This run uses the IHP SG13G2 PDK with a modified .lib file. The gates' delay, capacitance and power values were changed, so the results differ from those of the original IHP SG13G2. The other PDK files (.lef, .gds, wire RC) are unchanged.

`src/rtl/imem_fetch_ctrl.sv`:
```
// Instruction-fetch sequencer: owns the PC, issues IMEM reads, and buffers responses in a 2-entry FIFO.
// Optional build macro FETCH_ALIGN_CHECK_EN turns misaligned redirects into a sticky fetch fault.
module imem_fetch_ctrl #(
    parameter logic [31:0] RESET_PC = 32'h0000_0000
) (
    input  logic        CLK,
    input  logic        RST,
    input  logic        redirect_valid,
    input  logic [31:0] redirect_pc,
    output logic [31:0] imem_addr,
    input  logic [31:0] imem_instr,
    output logic        out_valid,
    input  logic        out_ready,
    output logic [31:0] out_pc,
    output logic [31:0] out_instr,
    output logic        fetch_fault
);

    logic [31:0] pc_q;
    logic [31:0] req_pc_q;
    logic        inflight_q;
    logic [1:0]  count_q;
    logic [31:0] fifo_pc_q    [2];
    logic [31:0] fifo_instr_q [2];
    logic        fault_q;

    logic [31:0] redir_tgt;
    logic        redir_bad;
    logic        redir_ok;
    logic        pop;
    logic        push;
    logic        issue;
    logic        credit_ok;
    logic [2:0]  occupancy;
    logic [1:0]  count_after_pop;

`ifdef FETCH_ALIGN_CHECK_EN
    assign redir_tgt = redirect_pc;
    assign redir_bad = redirect_valid & (redirect_pc[1:0] != 2'b00);
`else
    logic unused_low_bits;
    assign unused_low_bits = ^redirect_pc[1:0];
    assign redir_tgt       = {redirect_pc[31:2], 2'b00};
    assign redir_bad       = 1'b0;
`endif

    assign redir_ok  = redirect_valid & ~redir_bad;
    assign imem_addr = redirect_valid ? redir_tgt : pc_q;

    assign out_valid   = (count_q != 2'd0);
    assign out_pc      = fifo_pc_q[0];
    assign out_instr   = fifo_instr_q[0];
    assign fetch_fault = fault_q;

    assign pop = out_valid & out_ready;

    // Credits cover both buffered entries and the response still on its way from IMEM.
    assign occupancy       = {1'b0, count_q} + {2'b00, inflight_q} - {2'b00, pop};
    assign credit_ok       = (occupancy < 3'd2);
    assign issue           = redirect_valid ? redir_ok : (credit_ok & ~fault_q);
    assign push            = inflight_q & ~redirect_valid;
    assign count_after_pop = count_q - {1'b0, pop};

    always_ff @(posedge CLK) begin
        if (RST) begin
            pc_q       <= RESET_PC;
            req_pc_q   <= RESET_PC;
            inflight_q <= 1'b0;
            count_q    <= '0;
            fault_q    <= 1'b0;
            for (int unsigned i = 0; i < 2; i++) begin
                fifo_pc_q[i]    <= '0;
                fifo_instr_q[i] <= '0;
            end
        end else begin
            inflight_q <= issue;
            if (issue) begin
                req_pc_q <= imem_addr;
                pc_q     <= imem_addr + 32'd4;
            end
            if (redirect_valid) begin
                count_q <= '0;
                fault_q <= redir_bad;
            end else begin
                if (pop) begin
                    fifo_pc_q[0]    <= fifo_pc_q[1];
                    fifo_instr_q[0] <= fifo_instr_q[1];
                end
                // Written after the shift so a push into the freed head slot takes precedence.
                if (push) begin
                    fifo_pc_q[count_after_pop[0]]    <= req_pc_q;
                    fifo_instr_q[count_after_pop[0]] <= imem_instr;
                end
                count_q <= count_after_pop + {1'b0, push};
            end
        end
    end

endmodule

```
`config.mk`:
```
export PLATFORM = ihp-sg13g2
export DESIGN_NAME = imem_fetch_ctrl
export DESIGN_NICKNAME = d
export VERILOG_FILES = /design/src/rtl/imem_fetch_ctrl.sv
export SDC_FILE = /design/constraint.sdc
export NUM_CORES = 1
export LEC_CHECK = 0
export ABC_CLOCK_PERIOD_IN_PS = 1420
export BUFFER_PORTS_ARGS = -buffer_cell sg13g2_buf_2
export CAP_MARGIN = 20
export CORE_MARGIN = 18
export CORE_UTILIZATION = 57
export CTS_CLUSTER_DIAMETER = 50
export DETAILED_ROUTE_END_ITERATION = 7
export GPL_ROUTABILITY_DRIVEN = 0
export LIB_FILES = /design/modified/sg13g2_stdcell_typ_1p20V_25C.lib
export PLACE_DENSITY_LB_ADDON = 0.12
export SLEW_MARGIN = 0
export SYNTH_ARGS = -nofsm -noshare
export SYNTH_HDL_FRONTEND = slang
export SYNTH_SLANG_ARGS = --single-unit
```
`constraint.sdc`:
```
create_clock -name CLK -period 1.42 [get_ports CLK]
set_clock_uncertainty 0.2 [all_clocks]
set_input_delay 0.071 -clock CLK [delete_from_list [all_inputs] [get_ports CLK]]
set_output_delay 0.071 -clock CLK [all_outputs]
set_load 0.1 [all_outputs]
```
`ihp-sg13g2_excerpts/config.mk`:
```
# Some lines of ihp-sg13g2/config.mk
# A value set with ?= is a default, which the design's own settings replace.
export DONT_USE_CELLS += \
sg13g2_lgcp_1 \
sg13g2_sighold \
sg13g2_slgcp_1 \
sg13g2_dfrbp_2
export IO_PLACER_V ?= Metal2
export IO_PLACER_H ?= Metal3
export CORE_MARGIN ?= 17.5
export PLACE_DENSITY ?= 0.65
export MIN_ROUTING_LAYER    ?= Metal2
export MAX_ROUTING_LAYER    ?= Metal5
```
`ihp-sg13g2_excerpts/tech.lef`:
```
# Some lines of ihp-sg13g2/lef/sg13g2_tech.lef
LAYER Metal1
  TYPE ROUTING ;
  DIRECTION HORIZONTAL ;
  PITCH 0.42 ;
  WIDTH 0.16 ;
END Metal1
LAYER Metal2
  TYPE ROUTING ;
  DIRECTION VERTICAL ;
  PITCH 0.48 ;
  WIDTH 0.20 ;
END Metal2
LAYER Metal3
  TYPE ROUTING ;
  DIRECTION HORIZONTAL ;
  PITCH 0.42 ;
  WIDTH 0.20 ;
END Metal3
LAYER Metal4
  TYPE ROUTING ;
  DIRECTION VERTICAL ;
  PITCH 0.48 ;
  WIDTH 0.20 ;
END Metal4
LAYER Metal5
  TYPE ROUTING ;
  DIRECTION HORIZONTAL ;
  PITCH 0.42 ;
  WIDTH 0.20 ;
END Metal5
# Some lines of ihp-sg13g2/lef/sg13g2_stdcell.lef
SITE CoreSite
  CLASS CORE ;
  SIZE 0.48 BY 3.78 ;
END CoreSite
```
`ihp-sg13g2_excerpts/setRC.tcl`:
```
# Some lines of ihp-sg13g2/setRC.tcl
# kohm/um and pF/um, for estimates until the routed wires are extracted.
set_layer_rc -layer Metal2 -resistance 2.53519E-03 -capacitance 1.69121E-04
set_layer_rc -layer Metal3 -resistance 1.54329E-03 -capacitance 1.82832E-04
set_layer_rc -layer Metal4 -resistance 6.31424E-04 -capacitance 1.66454E-04
set_layer_rc -layer Metal5 -resistance 6.84051E-04 -capacitance 8.57431E-05
set_wire_rc -signal -resistance 2.07259E-03 -capacitance 1.73072E-04
set_wire_rc -clock -resistance 2.48603E-03 -capacitance 1.44812E-04
```
`ihp-sg13g2_excerpts/modified/cells.lib`:
```
/* Modified .lib (not the original IHP SG13G2 values) */
/* Excerpt of the modified library that the flow read. It holds, for a selection of cell families,
   the type with the most total area after synthesis of the first run. Some cells of the worst setup
   path after layout of the first run are included. Delay tables are given for some arcs of that
   path, cut to the rows and columns near its slews and loads. Where several tables fit an arc's
   edges, the slowest sets its delay; tables that set no delay on this path are left out. Further
   tables are examples, with their first few index points only. Everything else is left out. */
/* /design/modified/sg13g2_stdcell_typ_1p20V_25C.lib (modified) */
library (sg13g2_stdcell_typ_1p20V_25C) {
  delay_model : table_lookup;
  capacitive_load_unit (1,pf);
  leakage_power_unit : "1pW";
  time_unit : "1ns";
  voltage_unit : "1V";
  nom_voltage : 1.2;
  power_lut_template (POWER_7x7ds1) {
    variable_1 : input_transition_time;
    variable_2 : total_output_net_capacitance;
  }
  lu_table_template (TIMING_DELAY_7x7ds1) {
    variable_1 : input_net_transition;
    variable_2 : total_output_net_capacitance;
  }
  power_lut_template (passive_POWER_7x1ds1) {
    variable_1 : input_transition_time;
  }
  cell (sg13g2_a21o_1) {
    area : 12.7008;
    pin (X) {
      direction : "output";
      function : "((A1*A2)+B1)";
      timing () {
        related_pin : "A1";
        timing_sense : positive_unate;
        timing_type : combinational;
        when : "!B1";
        cell_rise (TIMING_DELAY_7x7ds1) {
          index_1 ("0.0186, 0.0966");
          index_2 ("0.001, 0.0234, 0.039, 0.0648");
          values ( \
            "0.079961, 0.149945, 0.193518, 0.264559", \
            "0.115477, 0.185584, 0.229136, 0.300405" \
          );
        }
      }
      timing () {
        related_pin : "B1";
        timing_sense : positive_unate;
        timing_type : combinational;
        when : "(A1 * !A2)";
        cell_fall (TIMING_DELAY_7x7ds1) {
          index_1 ("0.0966, 0.174");
          index_2 ("0.001, 0.0234");
          values ( \
            "0.121325, 0.18566", \
            "0.144696, 0.210535" \
          );
        }
      }
    }
    pin (A1) {
      direction : "input";
      capacitance : 0.00233712;
    }
    pin (A2) {
      direction : "input";
      capacitance : 0.00241431;
    }
    pin (B1) {
      direction : "input";
      capacitance : 0.0022632;
    }
  }
  cell (sg13g2_a21oi_1) {
    area : 9.072;
    cell_leakage_power : 116.767;
    pin (Y) {
      direction : "output";
      function : "!((A1*A2)+B1)";
      internal_power () {
        related_pin : "B1";
        rise_power (POWER_7x7ds1) {
          index_1 ("0.0186, 0.0966");
          index_2 ("0.001, 0.0234");
          values ( \
            "0.00224888, 0.00269757", \
            "0.00218927, 0.00244801" \
          );
        }
      }
    }
    pin (A1) {
      direction : "input";
      capacitance : 0.00259197;
    }
    pin (A2) {
      direction : "input";
      capacitance : 0.00262256;
    }
    pin (B1) {
      direction : "input";
      capacitance : 0.00247533;
    }
  }
  cell (sg13g2_and2_1) {
    area : 9.072;
    cell_leakage_power : 207.791;
    pin (X) {
      direction : "output";
      function : "(A*B)";
      timing () {
        related_pin : "A";
        timing_sense : positive_unate;
        timing_type : combinational;
        cell_rise (TIMING_DELAY_7x7ds1) {
          index_1 ("0.0186, 0.0966");
          index_2 ("0.001, 0.0234");
          values ( \
            "0.0437563, 0.0891541", \
            "0.0650016, 0.111042" \
          );
        }
      }
    }
    pin (A) {
      direction : "input";
      capacitance : 0.00266969;
    }
    pin (B) {
      direction : "input";
      capacitance : 0.00266293;
    }
  }
  cell (sg13g2_buf_1) {
    area : 7.2576;
    cell_leakage_power : 89.3568;
    pin (X) {
      direction : "output";
      function : "A";
      timing () {
        related_pin : "A";
        timing_sense : positive_unate;
        timing_type : combinational;
        cell_rise (TIMING_DELAY_7x7ds1) {
          index_1 ("0.0186, 0.0966");
          index_2 ("0.001, 0.0234, 0.039");
          values ( \
            "0.0462218, 0.107243, 0.147769", \
            "0.0771661, 0.138782, 0.179374" \
          );
        }
      }
    }
    pin (A) {
      direction : "input";
      capacitance : 0.00278397;
    }
  }
  cell (sg13g2_buf_2) {
    area : 9.072;
    pin (X) {
      direction : "output";
      function : "A";
      timing () {
        related_pin : "A";
        timing_sense : positive_unate;
        timing_type : combinational;
        cell_rise (TIMING_DELAY_7x7ds1) {
          index_1 ("0.0186, 0.0966, 0.174, 0.3294");
          index_2 ("0.001, 0.0468");
          values ( \
            "0.0521435, 0.117368", \
            "0.0869628, 0.153192", \
            "0.109492, 0.177099", \
            "0.142097, 0.213637" \
          );
        }
      }
    }
    pin (A) {
      direction : "input";
      capacitance : 0.00322169;
    }
  }
  cell (sg13g2_dfrbpq_1) {
    area : 48.9888;
    cell_leakage_power : 398.202;
    pin (Q) {
      direction : "output";
      function : "IQ";
      timing () {
        related_pin : "CLK";
        timing_sense : non_unate;
        timing_type : rising_edge;
        cell_rise (TIMING_DELAY_7x7ds1) {
          index_1 ("0.0186, 0.0966");
          index_2 ("0.001, 0.0234, 0.039");
          values ( \
            "0.0969134, 0.137365, 0.164221", \
            "0.120207, 0.161015, 0.187943" \
          );
        }
      }
    }
    pin (CLK) {
      direction : "input";
      capacitance : 0.00252041;
      internal_power () {
        rise_power (passive_POWER_7x1ds1) {
          index_1 ("0.0186, 0.0966");
          values ( \
            "0.013919, 0.0134322" \
          );
        }
      }
    }
    pin (D) {
      direction : "input";
      capacitance : 0.00129185;
    }
    pin (RESET_B) {
      direction : "input";
      capacitance : 0.00462886;
    }
    ff (IQ,IQN) {
      clear : "RESET_B'";
      clocked_on : "CLK";
      next_state : "D";
    }
  }
  cell (sg13g2_dlygate4sd3_1) {
    area : 16.3296;
    pin (X) {
      direction : "output";
      function : "A";
      timing () {
        related_pin : "A";
        timing_sense : positive_unate;
        timing_type : combinational;
        cell_rise (TIMING_DELAY_7x7ds1) {
          index_1 ("0.0186, 0.0966");
          index_2 ("0.001, 0.0234");
          values ( \
            "0.320897, 0.393348", \
            "0.358672, 0.431158" \
          );
        }
      }
    }
    pin (A) {
      direction : "input";
      capacitance : 0.00184715;
    }
  }
  cell (sg13g2_inv_1) {
    area : 5.4432;
    cell_leakage_power : 107.105;
    pin (Y) {
      direction : "output";
      function : "!(A)";
      timing () {
        related_pin : "A";
        timing_sense : negative_unate;
        timing_type : combinational;
        cell_rise (TIMING_DELAY_7x7ds1) {
          index_1 ("0.0186, 0.0966, 0.174");
          index_2 ("0.001, 0.0234, 0.039");
          values ( \
            "0.0133671, 0.055183, 0.0832891", \
            "0.0258917, 0.0827964, 0.112022", \
            "0.0321485, 0.10467, 0.137304" \
          );
        }
      }
    }
    pin (A) {
      direction : "input";
      capacitance : 0.00249468;
    }
  }
  cell (sg13g2_mux2_1) {
    area : 18.144;
    cell_leakage_power : 187.218;
    pin (X) {
      direction : "output";
      function : "(!S*A0)+(S*A1)";
      timing () {
        related_pin : "A0";
        timing_sense : positive_unate;
        timing_type : combinational;
        cell_rise (TIMING_DELAY_7x7ds1) {
          index_1 ("0.0186, 0.0966");
          index_2 ("0.001, 0.0234, 0.039");
          values ( \
            "0.0427694, 0.0810001, 0.105031", \
            "0.0619949, 0.100406, 0.124489" \
          );
        }
      }
    }
    pin (A0) {
      direction : "input";
      capacitance : 0.00294738;
    }
    pin (A1) {
      direction : "input";
      capacitance : 0.00305769;
    }
    pin (S) {
      direction : "input";
      capacitance : 0.00535333;
    }
  }
  cell (sg13g2_nand2_1) {
    area : 7.2576;
    cell_leakage_power : 69.0588;
    pin (Y) {
      direction : "output";
      function : "!(A*B)";
      internal_power () {
        related_pin : "B";
        rise_power (POWER_7x7ds1) {
          index_1 ("0.0186, 0.0966, 0.174");
          index_2 ("0.001, 0.0234");
          values ( \
            "0.00335676, 0.00361065", \
            "0.00309425, 0.0033764", \
            "0.00329445, 0.00327028" \
          );
        }
      }
    }
    pin (A) {
      direction : "input";
      capacitance : 0.00305909;
    }
    pin (B) {
      direction : "input";
      capacitance : 0.00315681;
    }
  }
  cell (sg13g2_nand3_1) {
    area : 9.072;
    pin (Y) {
      direction : "output";
      function : "!(A*B*C)";
      timing () {
        related_pin : "A";
        timing_sense : negative_unate;
        timing_type : combinational;
        cell_rise (TIMING_DELAY_7x7ds1) {
          index_1 ("0.0186, 0.0966");
          index_2 ("0.001, 0.0234");
          values ( \
            "0.0251062, 0.0875995", \
            "0.0483083, 0.129721" \
          );
        }
      }
    }
    pin (A) {
      direction : "input";
      capacitance : 0.00305256;
    }
    pin (B) {
      direction : "input";
      capacitance : 0.00319006;
    }
    pin (C) {
      direction : "input";
      capacitance : 0.00315792;
    }
  }
  cell (sg13g2_nor2_1) {
    area : 7.2576;
    cell_leakage_power : 74.6312;
    pin (Y) {
      direction : "output";
      function : "!(A+B)";
    }
    pin (A) {
      direction : "input";
      capacitance : 0.00380085;
    }
    pin (B) {
      direction : "input";
      capacitance : 0.00364882;
    }
  }
  cell (sg13g2_nor2b_1) {
    area : 9.072;
    pin (Y) {
      direction : "output";
      function : "!(A+!B_N)";
      timing () {
        related_pin : "B_N";
        timing_sense : positive_unate;
        timing_type : combinational;
        cell_rise (TIMING_DELAY_7x7ds1) {
          index_1 ("0.0186, 0.0966");
          index_2 ("0.001, 0.0234, 0.039");
          values ( \
            "0.0654204, 0.184911, 0.266625", \
            "0.0959404, 0.215656, 0.297621" \
          );
        }
      }
    }
    pin (A) {
      direction : "input";
      capacitance : 0.00365435;
    }
    pin (B_N) {
      direction : "input";
      capacitance : 0.00283241;
    }
  }
  cell (sg13g2_o21ai_1) {
    area : 9.072;
    cell_leakage_power : 182.362;
    pin (Y) {
      direction : "output";
      function : "!((A1+A2)*B1)";
      timing () {
        related_pin : "A1";
        timing_sense : negative_unate;
        timing_type : combinational;
        cell_rise (TIMING_DELAY_7x7ds1) {
          index_1 ("0.0186, 0.0966, 0.174");
          index_2 ("0.001, 0.0234");
          values ( \
            "0.0501311, 0.16772", \
            "0.0715112, 0.192024", \
            "0.085413, 0.212824" \
          );
        }
      }
    }
    pin (A1) {
      direction : "input";
      capacitance : 0.00374242;
    }
    pin (A2) {
      direction : "input";
      capacitance : 0.00370807;
    }
    pin (B1) {
      direction : "input";
      capacitance : 0.00356269;
    }
  }
  cell (sg13g2_or3_1) {
    area : 12.7008;
    cell_leakage_power : 207.269;
    pin (X) {
      direction : "output";
      function : "(A+B+C)";
      timing () {
        related_pin : "A";
        timing_sense : positive_unate;
        timing_type : combinational;
        cell_rise (TIMING_DELAY_7x7ds1) {
          index_1 ("0.0186, 0.0966");
          index_2 ("0.001, 0.0234, 0.039");
          values ( \
            "0.0690753, 0.141451, 0.18822", \
            "0.112823, 0.18562, 0.232347" \
          );
        }
      }
    }
    pin (A) {
      direction : "input";
      capacitance : 0.00254235;
    }
    pin (B) {
      direction : "input";
      capacitance : 0.00247708;
    }
    pin (C) {
      direction : "input";
      capacitance : 0.00235502;
    }
  }
  cell (sg13g2_tiehi) {
    area : 7.2576;
    cell_leakage_power : 59.8081;
    pin (L_HI) {
      direction : "output";
      function : "1";
    }
  }
  cell (sg13g2_xnor2_1) {
    area : 14.5152;
    cell_leakage_power : 331.104;
    pin (Y) {
      direction : "output";
      function : "!(A^B)";
      timing () {
        related_pin : "A";
        timing_sense : non_unate;
        timing_type : combinational;
        cell_rise (TIMING_DELAY_7x7ds1) {
          index_1 ("0.0186, 0.0966, 0.174");
          index_2 ("0.001, 0.0234");
          values ( \
            "0.0565719, 0.193872", \
            "0.0852153, 0.227326", \
            "0.103009, 0.256222" \
          );
        }
      }
    }
    pin (A) {
      direction : "input";
      capacitance : 0.00500339;
    }
    pin (B) {
      direction : "input";
      capacitance : 0.0045286;
    }
  }
}
```
# results with the modified .lib
# The excerpt's cells in the synthesized netlist of the first run
synth_cell_usage:
  columns: ["cell_type", "n", "total_area_um2"]
  rows:
  - ["dfrbpq_1", 193, 9454.8]
  - ["a21oi_1", 207, 1877.9]
  - ["nand2_1", 156, 1132.2]
  - ["nor2_1", 137, 994.3]
  - ["mux2_1", 33, 598.8]
  - ["buf_1", 61, 442.7]
  - ["inv_1", 72, 391.9]
  - ["buf_2", 34, 308.4]
  - ["o21ai_1", 27, 244.9]
  - ["nand3_1", 22, 199.6]
  - ["or3_1", 8, 101.6]
  - ["nor2b_1", 10, 90.7]
  - ["xnor2_1", 5, 72.6]
  - ["a21o_1", 5, 63.5]
  - ["and2_1", 7, 63.5]
  - ["tiehi", 1, 7.3]
  - ["types not in the excerpt (19)", 198, 2162.7]
  - ["all cells", 1176, 18207.4]

# Worst setup path after layout of the first run, arc by arc
# Extracted parasitics: loads include the wires, and delays are computed at the effective capacitance, not at the whole load.
layout_path_start:
  path_kind: "input -> register"
  port_arrival_ns: 0.0710
layout_path_arcs:
  columns: ["cell_type", "arc", "edge_in_out", "input_wire_delay_ns", "input_transition_ns", "load_pF", "cell_delay_ns", "t_out_ns"]
  rows:
  - ["dlygate4sd3_1", "A -> X", "rise -> rise", 0.0001, 0.0001, 0.0088, 0.3371, 0.4081]
  - ["buf_2", "A -> X", "rise -> rise", 0.0001, 0.0512, 0.0180, 0.0909, 0.4992]
  - ["nor2b_1", "B_N -> Y", "rise -> rise", 0.0003, 0.0442, 0.0100, 0.1235, 0.6229]
  - ["nand2b_1", "A_N -> Y", "rise -> rise", 0.0000, 0.0898, 0.0128, 0.1148, 0.7378]
  - ["a21o_1", "A1 -> X", "rise -> rise", 0.0001, 0.0672, 0.0267, 0.1810, 0.9190]
  - ["buf_2", "A -> X", "rise -> rise", 0.0008, 0.1160, 0.0442, 0.1549, 1.0746]
  - ["buf_1", "A -> X", "rise -> rise", 0.0002, 0.0926, 0.0127, 0.1076, 1.1825]
  - ["nand3b_1", "C -> Y", "rise -> fall", 0.0001, 0.0568, 0.0079, 0.1130, 1.2956]
  - ["a21o_1", "B1 -> X", "fall -> fall", 0.0001, 0.0986, 0.0085, 0.1433, 1.4390]
  - ["nand3_1", "A -> Y", "fall -> rise", 0.0001, 0.0424, 0.0022, 0.0357, 1.4748]
layout_capture:
  arrival_ns: 1.4748
  t_required_ns: 1.5152
  path_slack_ns: 0.0404

# results with the modified .lib
==> flow_summary.toml, run 1 <==
[min_path]
min_path_type = "flop to flop"
hold_end = "fifo_instr_q[1][14]$_SDFFCE_PN0P_"
hp-start = "fifo_instr_q[1][14]$_SDFFCE_PN0P_"
worstHoldPathCells = 2

[setup_path]
cp.arrival_ns = 1.47
path_max_fanout = 7
path_class = "input port to flop"
worst_setup_path_end_kind = "flop"
cp-start-kind = "input port"
rr_startpoint = "pc_q[2]$_SDFFE_PP0P_"
crit_chain = "dlygate4sd3_1 > buf_2 > nor2b_1 > nand2b_1 > a21o_1 > buf_2 > buf_1 > nand3b_1 > a21o_1 > nand3_1"
reg2reg_slack_ns = 0.08
cp-startpoint = "out_ready"
slowest_stage = "dlygate4sd3_1"
crit_buf_inv = 4
r2r-end = "pc_q[11]$_SDFFE_PP0P_"
critPathTopFamily = "buffers and inverters"
ff2ff_path_depth = 9
cp.required_ns = 1.52
critPathMaxStageDelay_ns = 0.34

[cells_and_area]
fin_util = 0.8027
syn_to_final_growth_pct = 39.48
fill_cells = 1331
final_area_sq_um = 25400
antenna_cells = 0
layout-drive-gt1-share = 0.1687
nets = 1859

[clock_tree]
cts_buffers = 49
root_buffer = "buf_8"
cts.htree.levels = 5
clockBufferDepth = 3
clk_latency_ns = 0.37
cts.clk_slew.worst_paths_ns = 0.03
cts_sinks = 193
cts_tree = "done"

[drt]
postRouteAntennaNets = 0
drtPass1Iterations = 5
vias_per_cell = 5.356
routed_wirelength_mm = 41.04
routedWlPerCell_microns = 22.93
drtIter0Drc = 442
vias = 9587
drc = 0

[sta]
hold_violations = 0
final_max_slew_viol_count = 0
post-route-period-util = 0.9716
finalCriticalPeriod_ns = 1.380
drv_fanout = 1
setup_tns_ns = 0
worstMarginPinSlew_ns = 0.2355
setup_viol = 0
fmax_mhz = 724.8
max_slew_margin = 0.9061
setup_slack_ns = 0.04035

[die]
ioPinCount = 166
dieWidth_microns = 214.7
die_h_microns = 214.7
die_area_sq_um = 46110
coreArea_sq_um = 31640
start_util = 0.5755
floorplan.rows = 47
tapCellCount = 0

[yosys]
synth.avg_cell_area_sq_um = 15.48
synth_area_sq_um = 18210
yosysWarnings = 1
seq_area_frac_synth = 0.5193
synth_flop_cell = "dfrbpq_1"
ys_ff_latch = 193
synth_cell_types = 35
syn_inst = 1176

[placed_design]
hpwl_mm = 29.75
dpl_cell_area_sq_um = 22020
portBuffers = 162
post-place-ws_ns = -0.4085

[global_route]
antenna_found_initial = 0
track_usage = 0.1181
grt_max_degree = 17
grt_pass1_wl_mm = 63.92
grt_pass1_vias = 9849
grt_overflow = 0

[pwr]
leakage_nw = 532.9
max-vdd-ir-drop_uv = 18190
power_mw = 18.28
powerDensity_nw_per_um2 = 719.8

[run]
cap_violations = 0

[outcome]
violations = "max-fanout violations"
status = "finished with violations"
synthesized netlist by cell type (2+ instances only):
master / n / area [sq um]
a22oi_1: 2 / 21.70
and2_1: 7 / 63.50
buf_16: 2 / 90.72
a21oi_1: 207 / 1878
nor2b_1: 10 / 90.72
xnor2_1: 5 / 72.58
nand3_1: 22 / 199.6
inv_1: 72 / 391.9
or2_1: 3 / 27.22
o21ai_1: 27 / 244.9
nor2_2: 2 / 21.77
nand2_1: 156 / 1132
nand3b_1: 28 / 355.6
or3_1: 8 / 101.6
nor3_1: 109 / 988.8
mux2_1: 33 / 598.8
nand2b_1: 22 / 199.6
dfrbpq_1: 193 / 9455
nand4_1: 6 / 65.32
xor2_1: 5 / 72.58
buf_4: 4 / 58.06
nor2_1: 137 / 994.3
buf_2: 34 / 308.4
buf_8: 2 / 47.17
a21o_1: 5 / 63.50
nor4_2: 6 / 130.6
buf_1: 61 / 442.7
what timing repair did:
item | CTS | global route
setup buffers | 0 | 7
hold buffers | 108 | 0
pin swaps | 0 | 6
hold endpoints to repair | 128 | 0
gates cloned | 0 | 0
setup endpoints to repair | 9 | 19
resized for setup | 4 | 8
where the power goes:
part / switching, mW / total (mW) / internal, mW
combinational: 1.34 / 2.17 / 0.831
sequential: 0.120 / 9.82 / 9.70
clock: 1.76 / 6.29 / 4.53
routing by layer:
layer	track usage	share of wire	routed length (microns)	up-vias
Metal1	-	-	-	5099
Metal2	0.2886	0.53	21710	4332
Metal3	0.1929	0.45	18510	156
Metal4	0.0004806	0.020	814	0
Metal5	0	0	0	-
cells by family after synthesis:
group,Yosys count,synth area share
AND/OR/NAND/NOR,520,0.2431
AO/OA/AOI/OAI,242,0.1221
flip-flops,193,0.5193
buffers and inverters,176,0.07394
multiplexers,33,0.03289
XOR/XNOR,10,0.007972
other,2,0.0007972
cell usage in the layout (no fill, tap or decap), drive strengths merged:
master | synthesis | layout
nor3 | 110 | 110
nor4 | 7 | 7
nand2b | 23 | 23
nand4 | 6 | 6
o21ai | 27 | 27
a21oi | 208 | 208
and2 | 7 | 7
dfrbpq | 193 | 193
nand3b | 28 | 28
tielo | 1 | 1
dlygate4sd3 | 0 | 108
tiehi | 1 | 193
buf | 103 | 417
nand2 | 156 | 156
and3 | 1 | 1
a21o | 5 | 5
or2 | 3 | 3
xnor2 | 5 | 5
nor2b | 10 | 10
a22oi | 2 | 2
xor2 | 5 | 5
nand3 | 22 | 22
or3 | 8 | 8
nor2 | 139 | 139
inv | 73 | 73
mux2 | 33 | 33
sequential cells by signal, indices dropped and copies added, names as in the netlist:
| name | count |
|---|---|
| inflight_q | 1 |
| count_q | 2 |
| pc_q | 32 |
| req_pc_q | 30 |
| fifo_pc_q | 64 |
| fifo_instr_q | 64 |
worst reg2reg max path, delay by kind of cell (launching register included):
kind	cells	stage delay [ns]
AO/OA/AOI/OAI	2	0.21
XOR/XNOR	1	0.10
buffers and inverters	3	0.29
flip-flops	1	0.13
AND/OR/NAND/NOR	3	0.34
worst max path at each step:
stage,depth (start not counted),to
final,10,pc_q[28]$_SDFFE_PP0P_
after global routing,9,pc_q[11]$_SDFFE_PP0P_
after CTS,8,imem_addr[28]
after detailed placement,10,pc_q[28]$_SDFFE_PP0P_
after global placement,10,pc_q[18]$_SDFFE_PP0P_
after floorplan,8,pc_q[19]$_SDFFE_PP0P_
cell type report:
type | count | area [sq um] | share of cell area
multi-input cells | 805 | 7426 | 0.2924
inverters | 73 | 399.2 | 0.01572
clock buffers | 50 | 1511 | 0.05951
flip-flops and latches | 193 | 9458 | 0.3724
repair buffers | 475 | 5193 | 0.2045
tie cells | 194 | 1408 | 0.05544
through the flow:
step / hold slack [ns] / instances
2_1_floorplan: -0.04273 / 1368
3_3_place_gp: -0.01547 / 1623
3_5_place_dp: -0.01323 / 1625
4_1_cts: 0.001364 / 1783
5_1_grt: 0.005246 / 1790
6_report: 0.006297 / 1790
Power figures use the tool's default switching activity.
==> run 2, diff against run 1 <==
Settings changed: ABC_CLOCK_PERIOD_IN_PS 1420 to 1400.
Clock period 1.42 ns to 1.4 ns, I/O delays scaled along.
# results with the modified .lib
==> run 2 against run 1 <==
The flow still finishes with violations (max-fanout violations). Worst setup slack improved by 0.017 ns. First-iteration DRC count increased by 11%. Global-route usage decreased by 0.34 points. Cell area increased by 0.16%. Largest cell class unchanged.
==> flow_summary.toml, run 2 (synthesis results as in run 1) <==
[drt]
drtPass1Iterations = 4
routedWlPerCell_microns = 22.74
postRouteAntennaNets = 0
drc = 0
drtIter0Drc = 491
routed_wirelength_mm = 40.41
vias_per_cell = 5.392
vias = 9582

[global_route]
grt_pass1_wl_mm = 62.64
antenna_found_initial = 0
track_usage = 0.1147
grt_max_degree = 17
grt_overflow = 0
grt_pass1_vias = 9759

[run]
cap_violations = 0

[outcome]
violations = "max-fanout violations"
status = "finished with violations"

[pwr]
powerDensity_nw_per_um2 = 728.2
leakage_nw = 536.4
max-vdd-ir-drop_uv = 16470

[clock_tree]
root_buffer = "buf_8"
clk_latency_ns = 0.37
cts_tree = "done"
cts.htree.levels = 5
cts_sinks = 193
clockBufferDepth = 3
cts.clk_slew.worst_paths_ns = 0.03
cts_buffers = 49

[min_path]
min_path_type = "flop to flop"

[die]
coreArea_sq_um = 31640
dieWidth_microns = 214.7
start_util = 0.5755
floorplan.rows = 47
tapCellCount = 0
die_h_microns = 214.7
die_area_sq_um = 46110
ioPinCount = 166

[sta]
max_slew_margin = 0.9103
finalCriticalPeriod_ns = 1.343
setup_viol = 0
drv_fanout = 1
post-route-period-util = 0.9594
hold_violations = 0
final_max_slew_viol_count = 0
fmax_mhz = 744.6
worstMarginPinSlew_ns = 0.2249

[setup_path]
cp.arrival_ns = 1.44
path_class = "flop to flop"
path_max_fanout = 3
cp-start-kind = "flop"
cp.required_ns = 1.49
worst_setup_path_end_kind = "flop"

[placed_design]
hpwl_mm = 29.04
portBuffers = 162
dpl_cell_area_sq_um = 21920

[cells_and_area]
antenna_cells = 0
mostFrequentLayoutCells = "206 x a21oi_1, 193 x tiehi, 192 x dfrbpq_1"
fin_util = 0.8040
final_area_sq_um = 25440
layout-drive-gt1-share = 0.1660
syn_to_final_growth_pct = 39.70
top_regs = "fifo_instr_q x64, fifo_pc_q x64, pc_q x32"
nets = 1846
mostFrequentLayoutCell = "a21oi_1"
run 2: cell count changes in the layout (fill, tap and decap cells not counted), sizes merged:
cell	delta
buf	-26
dlygate4sd2	+1
dlygate4sd3	+12
run 2: power by group:
part / total (mW) / internal (mW) / switching, mW
registers: 9.95 / 9.83 / 0.115
logic: 2.21 / 0.849 / 1.36
clock network: 6.36 / 4.60 / 1.77
total: 18.5 / 15.3 / 3.24
run 2: final timing paths:
check | from | endpoint | slack (ns) | cells after the start
min | fifo_pc_q[1][18]$_SDFFCE_PN0P_ | fifo_pc_q[1][18]$_SDFFCE_PN0P_ | 0.008 | 2
min reg2reg | fifo_pc_q[1][18]$_SDFFCE_PN0P_ | fifo_pc_q[1][18]$_SDFFCE_PN0P_ | 0.008 | 2
max reg2reg | pc_q[18]$_SDFFE_PP0P_ | pc_q[21]$_SDFFE_PP0P_ | 0.06 | 9
max | pc_q[18]$_SDFFE_PP0P_ | pc_q[21]$_SDFFE_PP0P_ | 0.06 | 9
run 2: timing repair:
item,4_1_cts,5_1_grt
hold endpoints to repair,140,22
setup buffers,0,1
resized for setup,0,9
hold buffers,104,17
endpoints found under the setup margin,0,30
run 2: per-stage QoR:
step | hold slack (ns) | worst slack (ns) | total power [mW] | TNS (ns) | std cells
3_3_place_gp | -0.02073 | 0.01945 | 11.90 | 0 | 1603
4_1_cts | 0.0001177 | 0.001276 | 18.48 | 0 | 1759
2_1_floorplan | -0.04373 | -0.2290 | 11.39 | -0.4307 | 1368
5_1_grt | 0.0009130 | -0.01437 | 18.95 | -0.03158 | 1777
3_5_place_dp | -0.01685 | -0.03273 | 11.92 | -0.1162 | 1605
6_report | 0.007799 | 0.05691 | 18.52 | 0 | 1777
run 2: final cells by class:
class | instances | area (sq um)
multi-input combinational | 805 | 7419
timing repair buffer | 462 | 5242
tie | 194 | 1408
fill | 1303 | 6202
clock buffer | 50 | 1511
inverter | 73 | 399.2
sequential | 193 | 9457
run 2: layer usage:
| layer | wire length (microns) | track usage | up-vias |
|---|---|---|---|
| Metal1 | - | - | 5070 |
| Metal2 | 21220 | 0.2780 | 4329 |
| Metal3 | 18300 | 0.1886 | 181 |
| Metal4 | 882 | 0.001250 | 2 |
| Metal5 | 3 | 0 | - |
run 2: critical path, cell delays in order (launching register included):
cell and delay, ns:
dfrbpq_2 0.12, nand2_1 0.05, o21ai_1 0.09, buf_2 0.09
buf_1 0.07, nand2_1 0.06, dlygate4sd3_1 0.37, nor4_2 0.09
mux2_1 0.10, o21ai_1 0.02
==> run 3, diff against run 2 <==
Settings changed: ABC_CLOCK_PERIOD_IN_PS 1400 to 1380.
Clock period 1.4 ns to 1.38 ns, I/O delays scaled along.
# results with the modified .lib
==> run 3 against run 2 <==
Via count shrank 0.29%. The flow finishes with violations (negative hold slack, max-fanout violations). Count of clock-buffer cells in the layout is the same. Utilization shrank 0.88 points. Critical endpoint is now fifo_instr_q[0][3]$_DFFE_PP_. Wire length grew 0.67%.
==> flow_summary.toml, run 3 (synthesis results as in run 1) <==
[outcome]
status = "finished with violations"
violations = "negative hold slack, max-fanout violations"

[die]
ioPinCount = 166
coreArea_sq_um = 31640
start_util = 0.5755
floorplan.rows = 47
tapCellCount = 0
dieWidth_microns = 214.7
die_area_sq_um = 46110
die_h_microns = 214.7

[setup_path]
path_class = "input port to flop"
worst_setup_path_end_kind = "flop"
cp.arrival_ns = 1.44
cp.required_ns = 1.47
path_max_fanout = 8
rr_startpoint = "count_q[0]$_SDFF_PP0_"
cp-startpoint = "out_ready"
cp-start-kind = "input port"

[sta]
worstMarginPinSlew_ns = 0.2390
drv_fanout = 1
post-route-period-util = 0.9764
whs_ns = -0.01396
final_max_slew_viol_count = 0
setup_viol = 0
hold_violations = 1
finalCriticalPeriod_ns = 1.347
max_slew_margin = 0.9047
fmax_mhz = 742.2
setup_tns_ns = 0

[placed_design]
hpwl_mm = 29.76
portBuffers = 162
dpl.cell_count = 1611

[cells_and_area]
fin_cells = 1772
syn_to_final_growth_pct = 38.18
layout-drive-gt1-share = 0.1682
mostFrequentLayoutCells = "207 x a21oi_1, 201 x buf_2, 193 x dfrbpq_1, 193 x tiehi, 153 x nand2_1"
antenna_cells = 0
top_regs = "fifo_instr_q x64, fifo_pc_q x64, pc_q x32"
nets = 1841
fill_cells = 1306
mostFrequentLayoutCell = "a21oi_1"

[global_route]
grt_pass1_vias = 9848
grt_max_degree = 17
track_usage = 0.1174
antenna_found_initial = 0
grt_overflow = 0
grt_pass1_wl_mm = 63.99

[clock_tree]
cts_buffers = 49
root_buffer = "buf_8"
cts_sinks = 193
clk_latency_ns = 0.37
cts.clk_slew.worst_paths_ns = 0.03
cts_tree = "done"
cts.htree.levels = 5
clockBufferDepth = 3

[drt]
routedWlPerCell_microns = 22.95
routed_wirelength_mm = 40.68
vias_per_cell = 5.392
drtPass1Iterations = 5
drtIter0Drc = 503
drc = 0
vias = 9554
postRouteAntennaNets = 0

[run]
cap_violations = 0

[pwr]
max-vdd-ir-drop_uv = 14090
powerDensity_nw_per_um2 = 745.1
leakage_nw = 551.5

[min_path]
min_path_type = "input port to flop"
hp-start = "redirect_valid"
==> run 3: area by class of cell <==
cell class              instances  area, sq um  share of cell area
tie cells                     194         1408             0.05596
repair buffers                457         4959              0.1971
inverters                      73        399.2             0.01587
multi-input cells             805         7426              0.2952
clock buffers                  50         1511             0.06008
flip-flops and latches        193         9455              0.3758
==> run 3: metrics by stage <==
stage / util / setup slack [ns] / total power, mW / area, sq um
6_report: 0.7952 / 0.03264 / 18.75 / 25160
3_3_place_gp: 0.6892 / -0.01377 / 12.07 / 21800
5_1_grt: 0.7952 / -0.03469 / 19.17 / 25160
4_1_cts: 0.7932 / 0.03159 / 18.74 / 25100
2_1_floorplan: - / -0.2480 / 11.55 / 19670
3_5_place_dp: 0.6896 / -0.1941 / 12.09 / 21820
==> run 3: timing repair <==
item | in CTS | in global routing
setup buffers | 0 | 3
endpoints found under the setup margin | 9 | 63
endpoints found under the hold margin | 142 | 1
hold buffers | 108 | 1
gates resized for setup | 1 | 11
pin swaps | 0 | 3
==> run 3: report_power, final <==
group / total (mW) / switching [mW] / internal (mW)
registers: 10.1 / 0.123 / 9.98
clock network: 6.44 / 1.78 / 4.66
logic: 2.21 / 1.37 / 0.834
total: 18.7 / 3.28 / 15.5
==> run 3: per-layer routing <==
metal   GRT usage  part of all wire  wire length (microns)  vias to the layer above
Metal1          -                 -                      -                     5057
Metal2     0.2857              0.52                  21050                     4292
Metal3     0.1906              0.45                  18480                      205
Metal4   0.003172             0.028                   1151                        0
Metal5          0                 0                      0                        -
==> run 3: worst paths after layout <==
check,cells past startpoint,to,slack (ns)
worst max-delay path,10,fifo_instr_q[0][3]$_DFFE_PP_,0.03
worst min-delay path,5,pc_q[4]$_SDFFE_PP0P_,-0.01
worst max register to register,8,fifo_instr_q[0][3]$_DFFE_PP_,0.03
worst min register to register,2,fifo_instr_q[1][25]$_SDFFCE_PN0P_,0.01
==> run 3: critical path, cell delays in order <==
cell and delay [ns]:
dlygate4sd3_1 0.34, buf_2 0.09, nor2b_1 0.08, a21oi_1 0.21, nand3_1 0.15, buf_4 0.14, buf_2 0.13, buf_2 0.12
nor2_1 0.07, a21oi_1 0.04
